`src/rtl/regfile_write_arbiter_if.sv`:
```
// Register-file write-port bundle: three requesters in, one arbitrated write out.
`timescale 1ns/1ps
interface regfile_write_arbiter_if #(
    parameter int ADDR_W = 5,
    parameter int DATA_W = 32
);
    logic [2:0]        Req;
    logic [ADDR_W-1:0] ReqAddr0;
    logic [ADDR_W-1:0] ReqAddr1;
    logic [ADDR_W-1:0] ReqAddr2;
    logic [DATA_W-1:0] ReqData0;
    logic [DATA_W-1:0] ReqData1;
    logic [DATA_W-1:0] ReqData2;
    logic [2:0]        Gnt;
    logic              RegWrite;
    logic [ADDR_W-1:0] WAddr;
    logic [DATA_W-1:0] WData;
    logic              Dropped;
    logic [7:0]        DropCount;

    modport master (
        output Req, ReqAddr0, ReqAddr1, ReqAddr2, ReqData0, ReqData1, ReqData2,
        input  Gnt, RegWrite, WAddr, WData, Dropped, DropCount
    );

    modport slave (
        input  Req, ReqAddr0, ReqAddr1, ReqAddr2, ReqData0, ReqData1, ReqData2,
        output Gnt, RegWrite, WAddr, WData, Dropped, DropCount
    );
endinterface

```
`src/rtl/regfile_write_arbiter.sv`:
```
// Round-robin arbiter merging three writeback sources onto one register-file write port.
// Optional macro REGWR_PROTECT_KERNEL_EN also discards writes to registers 26 and 27.
`timescale 1ns/1ps
module regfile_write_arbiter #(
    parameter int ADDR_W = 5,
    parameter int DATA_W = 32
) (
    input  logic                    Clk,
    input  logic                    Rst_n,
    regfile_write_arbiter_if.slave  bus
);

    logic [1:0]        ptr_q,       ptr_d;
    logic              regwrite_q,  regwrite_d;
    logic [ADDR_W-1:0] waddr_q,     waddr_d;
    logic [DATA_W-1:0] wdata_q,     wdata_d;
    logic              dropped_q,   dropped_d;
    logic [7:0]        dropcount_q, dropcount_d;

    logic [2:0]        gnt_s;
    logic              xfer_s;
    logic              drop_s;
    logic [ADDR_W-1:0] sel_addr_s;
    logic [DATA_W-1:0] sel_data_s;

    // Scan from ptr upward (mod 3); an illegal ptr scans as if it were 0.
    function automatic logic [2:0] rr_pick(input logic [2:0] req, input logic [1:0] ptr);
        logic [2:0] g;
        g = 3'b000;
        case (ptr)
            2'd1: begin
                if (req[1])      g = 3'b010;
                else if (req[2]) g = 3'b100;
                else if (req[0]) g = 3'b001;
                else             g = 3'b000;
            end
            2'd2: begin
                if (req[2])      g = 3'b100;
                else if (req[0]) g = 3'b001;
                else if (req[1]) g = 3'b010;
                else             g = 3'b000;
            end
            default: begin
                if (req[0])      g = 3'b001;
                else if (req[1]) g = 3'b010;
                else if (req[2]) g = 3'b100;
                else             g = 3'b000;
            end
        endcase
        return g;
    endfunction

    function automatic logic is_discarded(input logic [ADDR_W-1:0] addr);
        logic d;
        d = (addr == {ADDR_W{1'b0}});
`ifdef REGWR_PROTECT_KERNEL_EN
        if ((addr == ADDR_W'(5'd26)) || (addr == ADDR_W'(5'd27))) begin
            d = 1'b1;
        end else begin
            d = d;
        end
`endif
        return d;
    endfunction

    // Grant, transfer selection and next-state computation.
    always_comb begin
        gnt_s       = 3'b000;
        sel_addr_s  = {ADDR_W{1'b0}};
        sel_data_s  = {DATA_W{1'b0}};
        ptr_d       = ptr_q;
        if (!Rst_n) begin
            gnt_s = 3'b000;
        end else begin
            gnt_s = rr_pick(bus.Req, ptr_q);
        end
        case (gnt_s)
            3'b001: begin
                sel_addr_s = bus.ReqAddr0;
                sel_data_s = bus.ReqData0;
                ptr_d      = 2'd1;
            end
            3'b010: begin
                sel_addr_s = bus.ReqAddr1;
                sel_data_s = bus.ReqData1;
                ptr_d      = 2'd2;
            end
            3'b100: begin
                sel_addr_s = bus.ReqAddr2;
                sel_data_s = bus.ReqData2;
                ptr_d      = 2'd0;
            end
            default: begin
                sel_addr_s = {ADDR_W{1'b0}};
                sel_data_s = {DATA_W{1'b0}};
                ptr_d      = ptr_q;
            end
        endcase
        xfer_s     = |gnt_s;
        drop_s     = xfer_s && is_discarded(sel_addr_s);
        regwrite_d = xfer_s && !drop_s;
        dropped_d  = drop_s;
        if (regwrite_d) begin
            waddr_d = sel_addr_s;
            wdata_d = sel_data_s;
        end else begin
            waddr_d = waddr_q;
            wdata_d = wdata_q;
        end
        if (drop_s && (dropcount_q != 8'hFF)) begin
            dropcount_d = dropcount_q + 8'd1;
        end else begin
            dropcount_d = dropcount_q;
        end
    end

    // State and output registers.
    always_ff @(posedge Clk or negedge Rst_n) begin
        if (!Rst_n) begin
            ptr_q       <= 2'd0;
            regwrite_q  <= 1'b0;
            waddr_q     <= {ADDR_W{1'b0}};
            wdata_q     <= {DATA_W{1'b0}};
            dropped_q   <= 1'b0;
            dropcount_q <= 8'd0;
        end else begin
            ptr_q       <= ptr_d;
            regwrite_q  <= regwrite_d;
            waddr_q     <= waddr_d;
            wdata_q     <= wdata_d;
            dropped_q   <= dropped_d;
            dropcount_q <= dropcount_d;
        end
    end

    assign bus.Gnt       = gnt_s;
    assign bus.RegWrite  = regwrite_q;
    assign bus.WAddr     = waddr_q;
    assign bus.WData     = wdata_q;
    assign bus.Dropped   = dropped_q;
    assign bus.DropCount = dropcount_q;

endmodule

```
`src/flat_wrapper.sv`:
```
// flat-port wrapper written by rule: the top's interface ports become plain ports
module regfile_write_arbiter_flat 
#(
    parameter int ADDR_W = 5,
    parameter int DATA_W = 32
)
  (Clk, Rst_n, bus_Req, bus_ReqAddr0, bus_ReqAddr1, bus_ReqAddr2, bus_ReqData0, bus_ReqData1, bus_ReqData2, bus_Gnt, bus_RegWrite, bus_WAddr, bus_WData, bus_Dropped, bus_DropCount);
  regfile_write_arbiter_if #(.ADDR_W(ADDR_W), .DATA_W(DATA_W)) bus_i ();
  input  logic Clk;
  input  logic Rst_n;
  input wire logic [$bits(bus_i.Req)-1:0] bus_Req;
  input wire logic [$bits(bus_i.ReqAddr0)-1:0] bus_ReqAddr0;
  input wire logic [$bits(bus_i.ReqAddr1)-1:0] bus_ReqAddr1;
  input wire logic [$bits(bus_i.ReqAddr2)-1:0] bus_ReqAddr2;
  input wire logic [$bits(bus_i.ReqData0)-1:0] bus_ReqData0;
  input wire logic [$bits(bus_i.ReqData1)-1:0] bus_ReqData1;
  input wire logic [$bits(bus_i.ReqData2)-1:0] bus_ReqData2;
  output wire logic [$bits(bus_i.Gnt)-1:0] bus_Gnt;
  output wire logic [$bits(bus_i.RegWrite)-1:0] bus_RegWrite;
  output wire logic [$bits(bus_i.WAddr)-1:0] bus_WAddr;
  output wire logic [$bits(bus_i.WData)-1:0] bus_WData;
  output wire logic [$bits(bus_i.Dropped)-1:0] bus_Dropped;
  output wire logic [$bits(bus_i.DropCount)-1:0] bus_DropCount;
  assign bus_i.Req = bus_Req;
  assign bus_i.ReqAddr0 = bus_ReqAddr0;
  assign bus_i.ReqAddr1 = bus_ReqAddr1;
  assign bus_i.ReqAddr2 = bus_ReqAddr2;
  assign bus_i.ReqData0 = bus_ReqData0;
  assign bus_i.ReqData1 = bus_ReqData1;
  assign bus_i.ReqData2 = bus_ReqData2;
  assign bus_Gnt = bus_i.Gnt;
  assign bus_RegWrite = bus_i.RegWrite;
  assign bus_WAddr = bus_i.WAddr;
  assign bus_WData = bus_i.WData;
  assign bus_Dropped = bus_i.Dropped;
  assign bus_DropCount = bus_i.DropCount;
  regfile_write_arbiter #(.ADDR_W(ADDR_W), .DATA_W(DATA_W)) u_core (.Clk(Clk), .Rst_n(Rst_n), .bus(bus_i));
endmodule
```
`config.mk`:
```
export PLATFORM = asap7
export DESIGN_NAME = regfile_write_arbiter_flat
export DESIGN_NICKNAME = d
export VERILOG_FILES = /design/src/rtl/regfile_write_arbiter_if.sv /design/src/rtl/regfile_write_arbiter.sv /design/src/flat_wrapper.sv
export SDC_FILE = /design/constraint.sdc
export NUM_CORES = 1
export LEC_CHECK = 0
export ABC_AREA = 1
export BUFFER_PORTS_ARGS = -buffer_cell BUFx2_ASAP7_75t_R
export CAP_MARGIN = 40
export CELL_PAD_IN_SITES_DETAIL_PLACEMENT = 2
export CELL_PAD_IN_SITES_GLOBAL_PLACEMENT = 2
export CORE_ASPECT_RATIO = 1.75
export CORE_MARGIN = 1
export CORE_UTILIZATION = 30
export CORNER = BC
export DETAILED_ROUTE_END_ITERATION = 10
export PLACE_DENSITY_LB_ADDON = 0.1
export SETUP_SLACK_MARGIN = 40.0
export SLEW_MARGIN = 10
export SYNTH_ARGS = -nofsm -noshare
export SYNTH_HDL_FRONTEND = slang
export SYNTH_SLANG_ARGS = --single-unit
```
`constraint.sdc`:
```
# times in ps, capacitances in fF
create_clock -name Clk -period 300 [get_ports Clk]
set_input_delay 60 -clock Clk [delete_from_list [all_inputs] [get_ports Clk]]
set_output_delay 60 -clock Clk [all_outputs]
set_load 1 [all_outputs]
```
==> results of run 1 <==
==> worst max-delay path by stage <==
| stage | from | cells past startpoint | to |
|---|---|---|---|
| 2_1_floorplan | u_core.ptr_q[0] | 12 | u_core.bus.WData[0] |
| 3_3_place_gp | bus_Req[1] | 12 | u_core.bus.DropCount[1] |
| 3_5_place_dp | bus_Req[1] | 12 | u_core.bus.DropCount[0] |
| 4_1_cts | u_core.ptr_q[0] | 6 | bus_Gnt[2] |
| 5_1_grt | u_core.ptr_q[1] | 14 | u_core.bus.WAddr[4] |
| 6_report | u_core.ptr_q[1] | 14 | u_core.bus.WAddr[4] |
==> final cells by class <==
cell class,instances,area share (%)
Tap cell,122,4.831
Clock buffer,6,1.010
Sequential cell,49,25.22
Tie cell,49,2.910
Inverter,61,3.682
Multi-Input combinational cell,222,35.28
Timing Repair Buffer,229,27.06
==> state kept, by name (all words and copies together) (netlist names) <==
signal	count
u_core.bus.RegWrite	1
u_core.bus.WData	32
u_core.ptr_q	2
u_core.bus.Dropped	1
u_core.bus.WAddr	5
u_core.bus.DropCount	8
==> routing by layer <==
metal  GRT usage [%]  vias up
M7                 0        -
M6                 0        0
M5             4.561        2
M4             3.283      101
M3             19.95      232
M2             14.86     2276
M1                 -     1652
==> what timing repair did <==
item                       in CTS  in global routing
setup buffers                  32                 10
setup endpoints to repair      47                 48
resized for setup              31                 27
pin swaps                      11                 10
gates cloned                    3                  1
hold buffers                    0                  0
==> critical path: cells and delay by family (launching register included) <==
kind / cells / cell delay [ps]
buffers and inverters: 5 / 85
AND/OR/NAND/NOR: 6 / 72
flip-flops: 1 / 48
AO/OA/AOI/OAI: 3 / 37
==> through the flow <==
step           std cells  total power [uW]  setup WS (ps)  area [um2]  hold WS (ps)
6_report             738              1518          37.98       73.64         37.76
4_1_cts              727              1437          36.23       71.12         38.21
2_1_floorplan        404             925.8          47.85       50.27         36.91
3_5_place_dp         686              1128          8.147       65.39         38.23
3_3_place_gp         686              1115          10.78       65.39         38.01
5_1_grt              738              1582          28.03       73.64         39.20
==> power breakdown <==
group	switching, uW	internal (uW)	leakage, uW	total, uW
Clock	76.2	62.8	0.000609	139
Combinational	478	476	0.0341	954
Sequential	79.3	345	0.00531	425
Total	633	884	0.0401	1520
==> cell families after synthesis <==
family / share of synthesized area (%)
AO/OA/AOI/OAI: 22.34
XOR/XNOR: 1.695
buffers and inverters: 10.11
flip-flops: 38.56
other: 0.09080
AND/OR/NAND/NOR: 27.21
==> cell usage in the layout (no fill, tap or decap) <==
cell,n
OAI21x1,46
BUFx3,38
OR2x2,1
BUFx4,5
BUFx6f,18
NOR2x2,2
INVx1,58
AO21x1,3
NAND2x1,32
DFFASRHQNx1,49
AOI21x1,4
INVx2,3
AND2x4,1
BUFx2,165
BUFx12f,7
XNOR2x1,1
NAND3x1,18
AND2x2,6
NAND3x2,1
TIEHIx1,49
BUFx12,1
AO221x1,32
AND3x1,34
NOR2x1,17
XOR2x2,4
BUFx4f,1
NAND2x2,20
==> impl_metrics.json, run 1 <==
{
  "dp_hpwl_mm": 1.220,
  "io_pins": 166,
  "path_clk_slew_ps": 19,
  "worst_slew_pin_slew_ps": 136.7,
  "nets": 733,
  "drtPass1Iterations": 4,
  "ys_ff_latch": 49,
  "rows": 61,
  "tns_ps": 0,
  "grt_max_degree": 50,
  "rsz0062_at_grt": "true",
  "hold-path-cell-count": 1,
  "cts-buffers-inserted": 5,
  "cts_tree": "done",
  "path_max_fanout": 8,
  "area_growth_pct": 52.88,
  "critPathRequiredTime_ps": 330,
  "fin_util_pct": 47.05,
  "async_flop_share_pct": 100.0,
  "end_kind": "flip-flop",
  "avgSynthCellArea_um2": 0.1353,
  "crit_path_start_kind": "flip-flop",
  "fin_crit_ps": 262.0,
  "synth_area_leader_cell": "DFFASRHQNx1",
  "max_freq_ghz": 3.817,
  "maxSlewHeadroom_pct": 57.29,
  "clock_sinks": 49,
  "finalSetupViolCount": 0,
  "grt_pass1_vias": 4621,
  "die_area_um2": 217.2,
  "grt_pass1_wl_mm": 2.371,
  "diodes": 0,
  "outcome": "complete, no violations",
  "die_h_um": 18.76,
  "gp_congestion": 0.5283,
  "m4_length_um": 116,
  "cp_slowest_stage_delay_ps": 48,
  "clock_latency_ps": 43,
  "r2r-start": "u_core.ptr_q[1]",
  "synth_cell_type_count": 22,
  "rr_worst_depth": 14,
  "cp_common_cell": "NOR2x1",
  "die_w_um": 11.58,
  "yosysWarningCount": 1,
  "hold_viol_final": 0,
  "cp_cell_sequence": "BUFx3, NOR2x1, AOI21x1, OAI21x1, BUFx3, NOR2x1, NOR2x1, NAND2x1, NOR2x1, NAND2x2, BUFx6f, BUFx12f, BUFx6f, OAI21x1",
  "drive_above_1_share_pct": 44.32,
  "cp.arrival_ps": 292,
  "hp-class": "flip-flop to flip-flop",
  "timing.final.max_slew_violations": 0,
  "worstHoldEndpoint": "u_core.bus.WData[19]",
  "wl_per_cell_um": 2.156,
  "worst-setup-path-type": "flip-flop to flip-flop",
  "fin_crit_sh_pct": 87.34,
  "yosysSeqAreaShare_pct": 38.56,
  "synthesis.instances": 356,
  "ys.flop_type": "DFFASRHQNx1",
  "max_cap_viol_count": 0,
  "htreeDepth": 2,
  "grt_overflow": 0,
  "dr_wl_m3_um": 863,
  "m2Wirelength_um": 481,
  "netlist_area_um2": 48.17,
  "powerDensity_nw_per_um2": 20610,
  "grt_use_total_pct": 8.768,
  "yosys-top-cells-area": "DFFASRHQNx1, OAI21x1, AO221x1, NAND2x1, NAND3x1",
  "synth_commonest_cells": "INVx1, NAND2x1, DFFASRHQNx1",
  "cp_slowest_cell": "DFFASRHQNx1",
  "dr_total_vias": 4263,
  "multi_input_area_um2": 25.98,
  "drt_wl_total_mm": 1.591,
  "antenna_left": 0,
  "drc": 0,
  "cts_buffer_depth": 2,
  "start_util_pct": 30.77,
  "seqCellArea_um2": 18.57,
  "core_area_um2": 156.5,
  "yosys.area.top_type_share_pct": 38.56,
  "min_from": "u_core.bus.WData[19]",
  "drt-initial-drc-count": 111,
  "cts-root-buf": "BUFx4",
  "fillers": 1099,
  "r2r_end": "u_core.bus.WAddr[4]",
  "leakage_uw": 0.04005,
  "portBuffers": 165,
  "vias_per_cell": 5.776,
  "peakVddDrop_mv": 4.630,
  "final.setup_skew_ps": 2.143,
  "regToRegSetupSlack_ps": 38,
  "yosysMostFrequentCell": "INVx1"
}
Power figures use the tool's default switching activity.
==> run 2, diff against run 1 <==
--- a/config.mk
+++ b/config.mk
@@ -7,7 +7,6 @@
 export LEC_CHECK = 0
 export ABC_AREA = 1
 export BUFFER_PORTS_ARGS = -buffer_cell BUFx2_ASAP7_75t_R
-export CAP_MARGIN = 40
 export CELL_PAD_IN_SITES_DETAIL_PLACEMENT = 2
 export CELL_PAD_IN_SITES_GLOBAL_PLACEMENT = 2
 export CORE_ASPECT_RATIO = 1.75
@@ -15,7 +14,7 @@
 export CORE_UTILIZATION = 30
 export CORNER = BC
 export DETAILED_ROUTE_END_ITERATION = 10
-export PLACE_DENSITY_LB_ADDON = 0.1
+export PLACE_DENSITY = 0.86
 export SETUP_SLACK_MARGIN = 40.0
 export SLEW_MARGIN = 10
 export SYNTH_ARGS = -nofsm -noshare
==> impl_metrics.json, run 2 (synthesis results as in run 1) <==
{
  "regToRegSetupSlack_ps": 27,
  "m2Wirelength_um": 508,
  "critical-path-top-delay-family": "simple AND/OR/NAND/NOR gates",
  "crit_path_start_kind": "flip-flop",
  "power_switching_uw": 644.0,
  "nets": 731,
  "fin_crit_sh_pct": 91.04,
  "post-place-ws_ps": 7.977,
  "drt_wl_total_mm": 1.666,
  "drive_above_1_share_pct": 45.45,
  "placed_area_um2": 64.95,
  "p_int_uw": 904.0,
  "cp_cell_sequence": "INVx2, NOR2x2, OAI21x1, BUFx6f, BUFx6f, NAND3x2, NAND2x1, NOR2x1, AND2x4, NAND2x2, BUFx3, BUFx12f, NAND2x1, OAI21x1",
  "diodes": 0,
  "wl_per_cell_um": 2.257,
  "critPathRequiredTime_ps": 329,
  "max_freq_ghz": 3.661,
  "area_growth_pct": 53.69,
  "die_area_um2": 217.2,
  "cts-buffers-inserted": 5,
  "drtPass1Iterations": 4,
  "grt_pass1_vias": 4433,
  "r2r_end": "u_core.bus.WData[31]",
  "rows": 61,
  "pwr-share-clk_pct": 11.0,
  "p_seq_share_pct": 27.6,
  "antenna_left": 0,
  "htreeDepth": 2,
  "cp_slowest_stage_delay_ps": 58,
  "cp_slowest_cell": "DFFASRHQNx1",
  "rsz0062_at_grt": "true",
  "fillers": 1074,
  "grt_max_degree": 44,
  "dr_wl_m3_um": 946,
  "final_common_cell": "BUFx2",
  "die_w_um": 11.58,
  "peakVddDrop_mv": 5.172,
  "fin_crit_ps": 273.1,
  "comb_power_share_pct": 61.4,
  "swShare_pct": 41.60,
  "whs_ps": 26.48,
  "setup_slack_ps": 26.87,
  "gp_congestion": 0.5453,
  "clock_sinks": 49,
  "m4_length_um": 103,
  "maxSlewHeadroom_pct": 64.85,
  "drt-initial-drc-count": 110,
  "hold_viol_final": 0,
  "cts-root-buf": "BUFx4",
  "portBuffers": 165,
  "drc": 0,
  "r2r-start": "u_core.ptr_q[1]",
  "cts_buffer_depth": 2,
  "rr_worst_depth": 14,
  "clock_latency_ps": 44,
  "vias_per_cell": 5.863,
  "tns_ps": 0,
  "start_util_pct": 30.77,
  "dr_total_vias": 4327,
  "grt_use_total_pct": 8.380,
  "end_kind": "flip-flop",
  "path_clk_slew_ps": 21,
  "powerDensity_nw_per_um2": 20910,
  "grt_overflow": 0,
  "cts_tree": "done",
  "timing.final.max_slew_violations": 0,
  "dp_hpwl_mm": 1.180,
  "core_area_um2": 156.5,
  "die_h_um": 18.76,
  "path_buf_inv": 5,
  "largest_register_ffs": 32,
  "hp-class": "input pin to async pin",
  "worst-setup-path-type": "flip-flop to flip-flop",
  "grt_pass1_wl_mm": 2.285,
  "fin_area_um2": 74.04,
  "cp.arrival_ps": 302,
  "max_cap_viol_count": 0,
  "outcome": "complete, no violations",
  "final_cell_mix": "BUFx2, INVx1, DFFASRHQNx1, TIEHIx1, OAI21x1",
  "finalSetupViolCount": 0,
  "io_pins": 166,
  "path_max_fanout": 7,
  "final.setup_skew_ps": 3.467,
  "worst_slew_pin_slew_ps": 112.5,
  "leakage_uw": 0.04014
}
## run 2: cell types whose count changed in the layout (fill, tap and decap cells not counted), moves of 2 or more
cell and change:
AND2x2 -2, AND2x4 +2, BUFx6f -2, BUFx8 +2, INVx1 -2, INVx2 +2, NAND2x1 +4, NAND2x2 -4
NOR2x1 -7, NOR2x2 +8
## run 2: per-stage QoR
step	power (uW)	utilization [%]	instances
after global placement	1101	41.50	681
after CTS	1377	43.92	710
final	1548	47.30	738
after detailed placement	1116	41.50	681
after floorplan	925.8	-	404
after global routing	1607	47.30	738
## run 2: power groups by stage
stage	clock network, uW	registers (uW)	logic (uW)
after global placement	0	432	669
after global routing	179	434	995
after floorplan	0	424	502
after CTS	172	427	779
after detailed placement	0	436	680
final	170	428	951
## run 2: metal layers
| layer | vias up | global-route usage (%) | part of all wire (%) |
|---|---|---|---|
| M7 | - | 0 | 0 |
| M6 | 0 | 0 | 0 |
| M5 | 0 | 3.899 | 6.4 |
| M4 | 98 | 2.366 | 6.2 |
| M3 | 248 | 19.68 | 57 |
| M2 | 2330 | 14.57 | 30 |
| M1 | 1651 | - | - |
## run 2: cell type report
| cell class | instances | area [um2] | area share [%] |
|---|---|---|---|
| Clock buffer | 8 | 1.094 | 1.477 |
| Inverter | 61 | 2.741 | 3.702 |
| Multi-Input combinational cell | 223 | 26.56 | 35.88 |
| Sequential cell | 49 | 18.57 | 25.09 |
| Tap cell | 122 | 3.558 | 4.805 |
| Tie cell | 49 | 2.143 | 2.895 |
| Timing Repair Buffer | 226 | 19.36 | 26.15 |
## run 2: timing repair
action	in CTS	in global routing
setup endpoints to repair	47	49
gates cloned	2	4
resized for setup	10	47
pin swaps	7	12
hold buffers	0	0
hold endpoints to repair	0	0
setup buffers	19	24
## run 2: worst max-delay path by stage
stage / start / to / slack (ps) / cells past startpoint
5_1_grt: u_core.ptr_q[1] / u_core.bus.WData[31] / 21 / 14
2_1_floorplan: u_core.ptr_q[0] / u_core.bus.WData[0] / 48 / 12
6_report: u_core.ptr_q[1] / u_core.bus.WData[31] / 27 / 14
3_5_place_dp: bus_Req[1] / u_core.bus.DropCount[0] / 8 / 12
3_3_place_gp: bus_Req[1] / u_core.bus.DropCount[2] / 14 / 12
4_1_cts: u_core.ptr_q[1] / u_core.bus.WAddr[4] / 37 / 12
==> run 3, diff against run 2 <==
--- a/config.mk
+++ b/config.mk
@@ -14,7 +14,7 @@
 export CORE_UTILIZATION = 30
 export CORNER = BC
 export DETAILED_ROUTE_END_ITERATION = 10
-export PLACE_DENSITY = 0.86
+export PLACE_DENSITY_LB_ADDON = 0.2
 export SETUP_SLACK_MARGIN = 40.0
 export SLEW_MARGIN = 10
 export SYNTH_ARGS = -nofsm -noshare
==> impl_metrics.json, run 3 (synthesis results as in run 1) <==
{
  "outcome": "complete, no violations",
  "drive_above_1_share_pct": 40.43,
  "r2r-start": "u_core.ptr_q[1]",
  "final.setup_skew_ps": 2.465,
  "peakVddDrop_mv": 5.384,
  "start_util_pct": 30.77,
  "grt_use_total_pct": 8.274,
  "fin_crit_ps": 258.5,
  "grt_overflow": 0,
  "cts-buffers-inserted": 5,
  "final_cell_mix": "BUFx2, INVx1, NAND2x1",
  "cts_buffer_depth": 2,
  "die_h_um": 18.76,
  "regToRegSetupSlack_ps": 42,
  "cp_common_cell": "NAND2x1",
  "clock_sinks": 49,
  "rows": 61,
  "area_growth_pct": 45.34,
  "comb_power_share_pct": 57.2,
  "final_common_cell": "BUFx2",
  "wl_per_cell_um": 2.058,
  "fin_area_um2": 70.01,
  "hp-class": "input pin to async pin",
  "io_pins": 166,
  "die_w_um": 11.58,
  "nets": 721,
  "r2r_end": "u_core.bus.WData[16]",
  "cp_slowest_stage_delay_ps": 53,
  "dr_total_vias": 4207,
  "timing.final.max_slew_violations": 0,
  "maxSlewHeadroom_pct": 71.42,
  "m4_usage_pct": 2.769,
  "p_int_uw": 803.5,
  "cts-root-buf": "BUFx4",
  "die_area_um2": 217.2,
  "pwr-share-clk_pct": 12.1,
  "worst_slew_pin_slew_ps": 91.45,
  "portBuffers": 165,
  "swShare_pct": 41.94,
  "grt_pass1_vias": 4497,
  "fillers": 1078,
  "rsz0062_at_grt": "true",
  "vias_per_cell": 5.779,
  "path_max_fanout": 22,
  "dp_hpwl_mm": 1.211,
  "dr_wl_m3_um": 843,
  "cts_tree": "done",
  "m3_usage_pct": 19.88,
  "diodes": 0,
  "hold_viol_final": 0,
  "worst-setup-path-type": "flip-flop to flip-flop",
  "grt_pass1_wl_mm": 2.263,
  "drt_wl_total_mm": 1.498,
  "largest_register_ffs": 32,
  "placed_area_um2": 65.77,
  "finalSetupViolCount": 0,
  "critPathRequiredTime_ps": 331,
  "antenna_left": 0,
  "drt-initial-drc-count": 117,
  "p_seq_share_pct": 30.6,
  "powerDensity_nw_per_um2": 19770,
  "max_cap_viol_count": 0,
  "crit_path_start_kind": "flip-flop",
  "leakage_uw": 0.03523,
  "max_freq_ghz": 3.869,
  "seqCellArea_um2": 18.57,
  "grt_max_degree": 36,
  "clock_latency_ps": 44,
  "grt_use_m2_pct": 13.81,
  "cp_slowest_cell": "DFFASRHQNx1",
  "path_clk_slew_ps": 20,
  "cp.arrival_ps": 289,
  "end_kind": "flip-flop",
  "post-place-cells": 689,
  "fin_crit_sh_pct": 86.16,
  "power_switching_uw": 580.5,
  "busiest_layer": "M3",
  "m4_length_um": 108,
  "m2Wirelength_um": 456,
  "core_area_um2": 156.5,
  "htreeDepth": 2,
  "cp_cell_sequence": "INVx2, NOR2x2, AOI21x1, BUFx6f, BUFx3, NAND3x1, NAND2x1, NOR2x1, AND2x2, NAND2x2, BUFx10, NAND2x1, OAI21x1",
  "multi_input_area_um2": 24.89,
  "fin_cells": 728,
  "drtPass1Iterations": 4,
  "rr_worst_depth": 13,
  "gp_congestion": 0.5431,
  "drc": 0,
  "tns_ps": 0
}
run 3: cell type report:
class,instances,share of cell area (%)
multi-input cells,223,35.55
flip-flops and latches,49,26.53
repair buffers,216,24.39
tie cells,49,3.061
clock buffers,8,1.499
well taps,122,5.081
inverters,61,3.894
run 3: worst max-delay path by stage:
stage | cells after the start | slack (ps) | start | endpoint
after floorplan | 12 | 48 | u_core.ptr_q[0] | u_core.bus.WData[0]
after global placement | 12 | 26 | Rst_n | u_core.bus.DropCount[4]
after detailed placement | 12 | 20 | bus_Req[1] | u_core.bus.DropCount[1]
after CTS | 6 | 33 | u_core.ptr_q[1] | bus_Gnt[0]
after global routing | 13 | 30 | u_core.ptr_q[0] | u_core.bus.WData[16]
final | 13 | 42 | u_core.ptr_q[1] | u_core.bus.WData[16]
run 3: worst max-delay path, delay by kind of cell (launching register included):
family | cells | cell delay, ps
and+or+nand+nor | 7 | 93
buffers and inverters | 4 | 70
DFF | 1 | 53
AOI/OAI and AO/OA | 2 | 21
run 3: stage by stage:
step | power, uW | hold WS (ps) | util [%] | setup slack, ps
global route | 1443 | 9.361 | 44.73 | 30.20
detailed placement | 1139 | 38.27 | 42.02 | 19.68
floorplan | 925.8 | 36.91 | - | 47.85
finish | 1384 | 10.95 | 44.73 | 41.51
CTS | 1326 | 10.02 | 43.42 | 32.79
global placement | 1126 | 37.90 | 42.02 | 25.55
run 3: power groups by stage:
| stage | clock network (uW) | registers (uW) | logic [uW] |
|---|---|---|---|
| 2_1_floorplan | 0 | 424 | 502 |
| 3_3_place_gp | 0 | 433 | 693 |
| 3_5_place_dp | 0 | 436 | 703 |
| 4_1_cts | 170 | 426 | 729 |
| 5_1_grt | 178 | 431 | 834 |
| 6_report | 168 | 424 | 792 |
run 3: timing repair:
action	CTS	global route
hold buffers	0	0
pin swaps	4	1
gates cloned	0	1
endpoints found under the setup margin	40	39
setup buffers	12	18
resized for setup	3	6
run 3: layer usage:
layer / share of wire (%) / vias to the layer above
M7: 0 / -
M6: 0 / 0
M5: 6.0 / 0
M4: 7.2 / 85
M3: 56 / 228
M2: 30 / 2262
M1: - / 1632
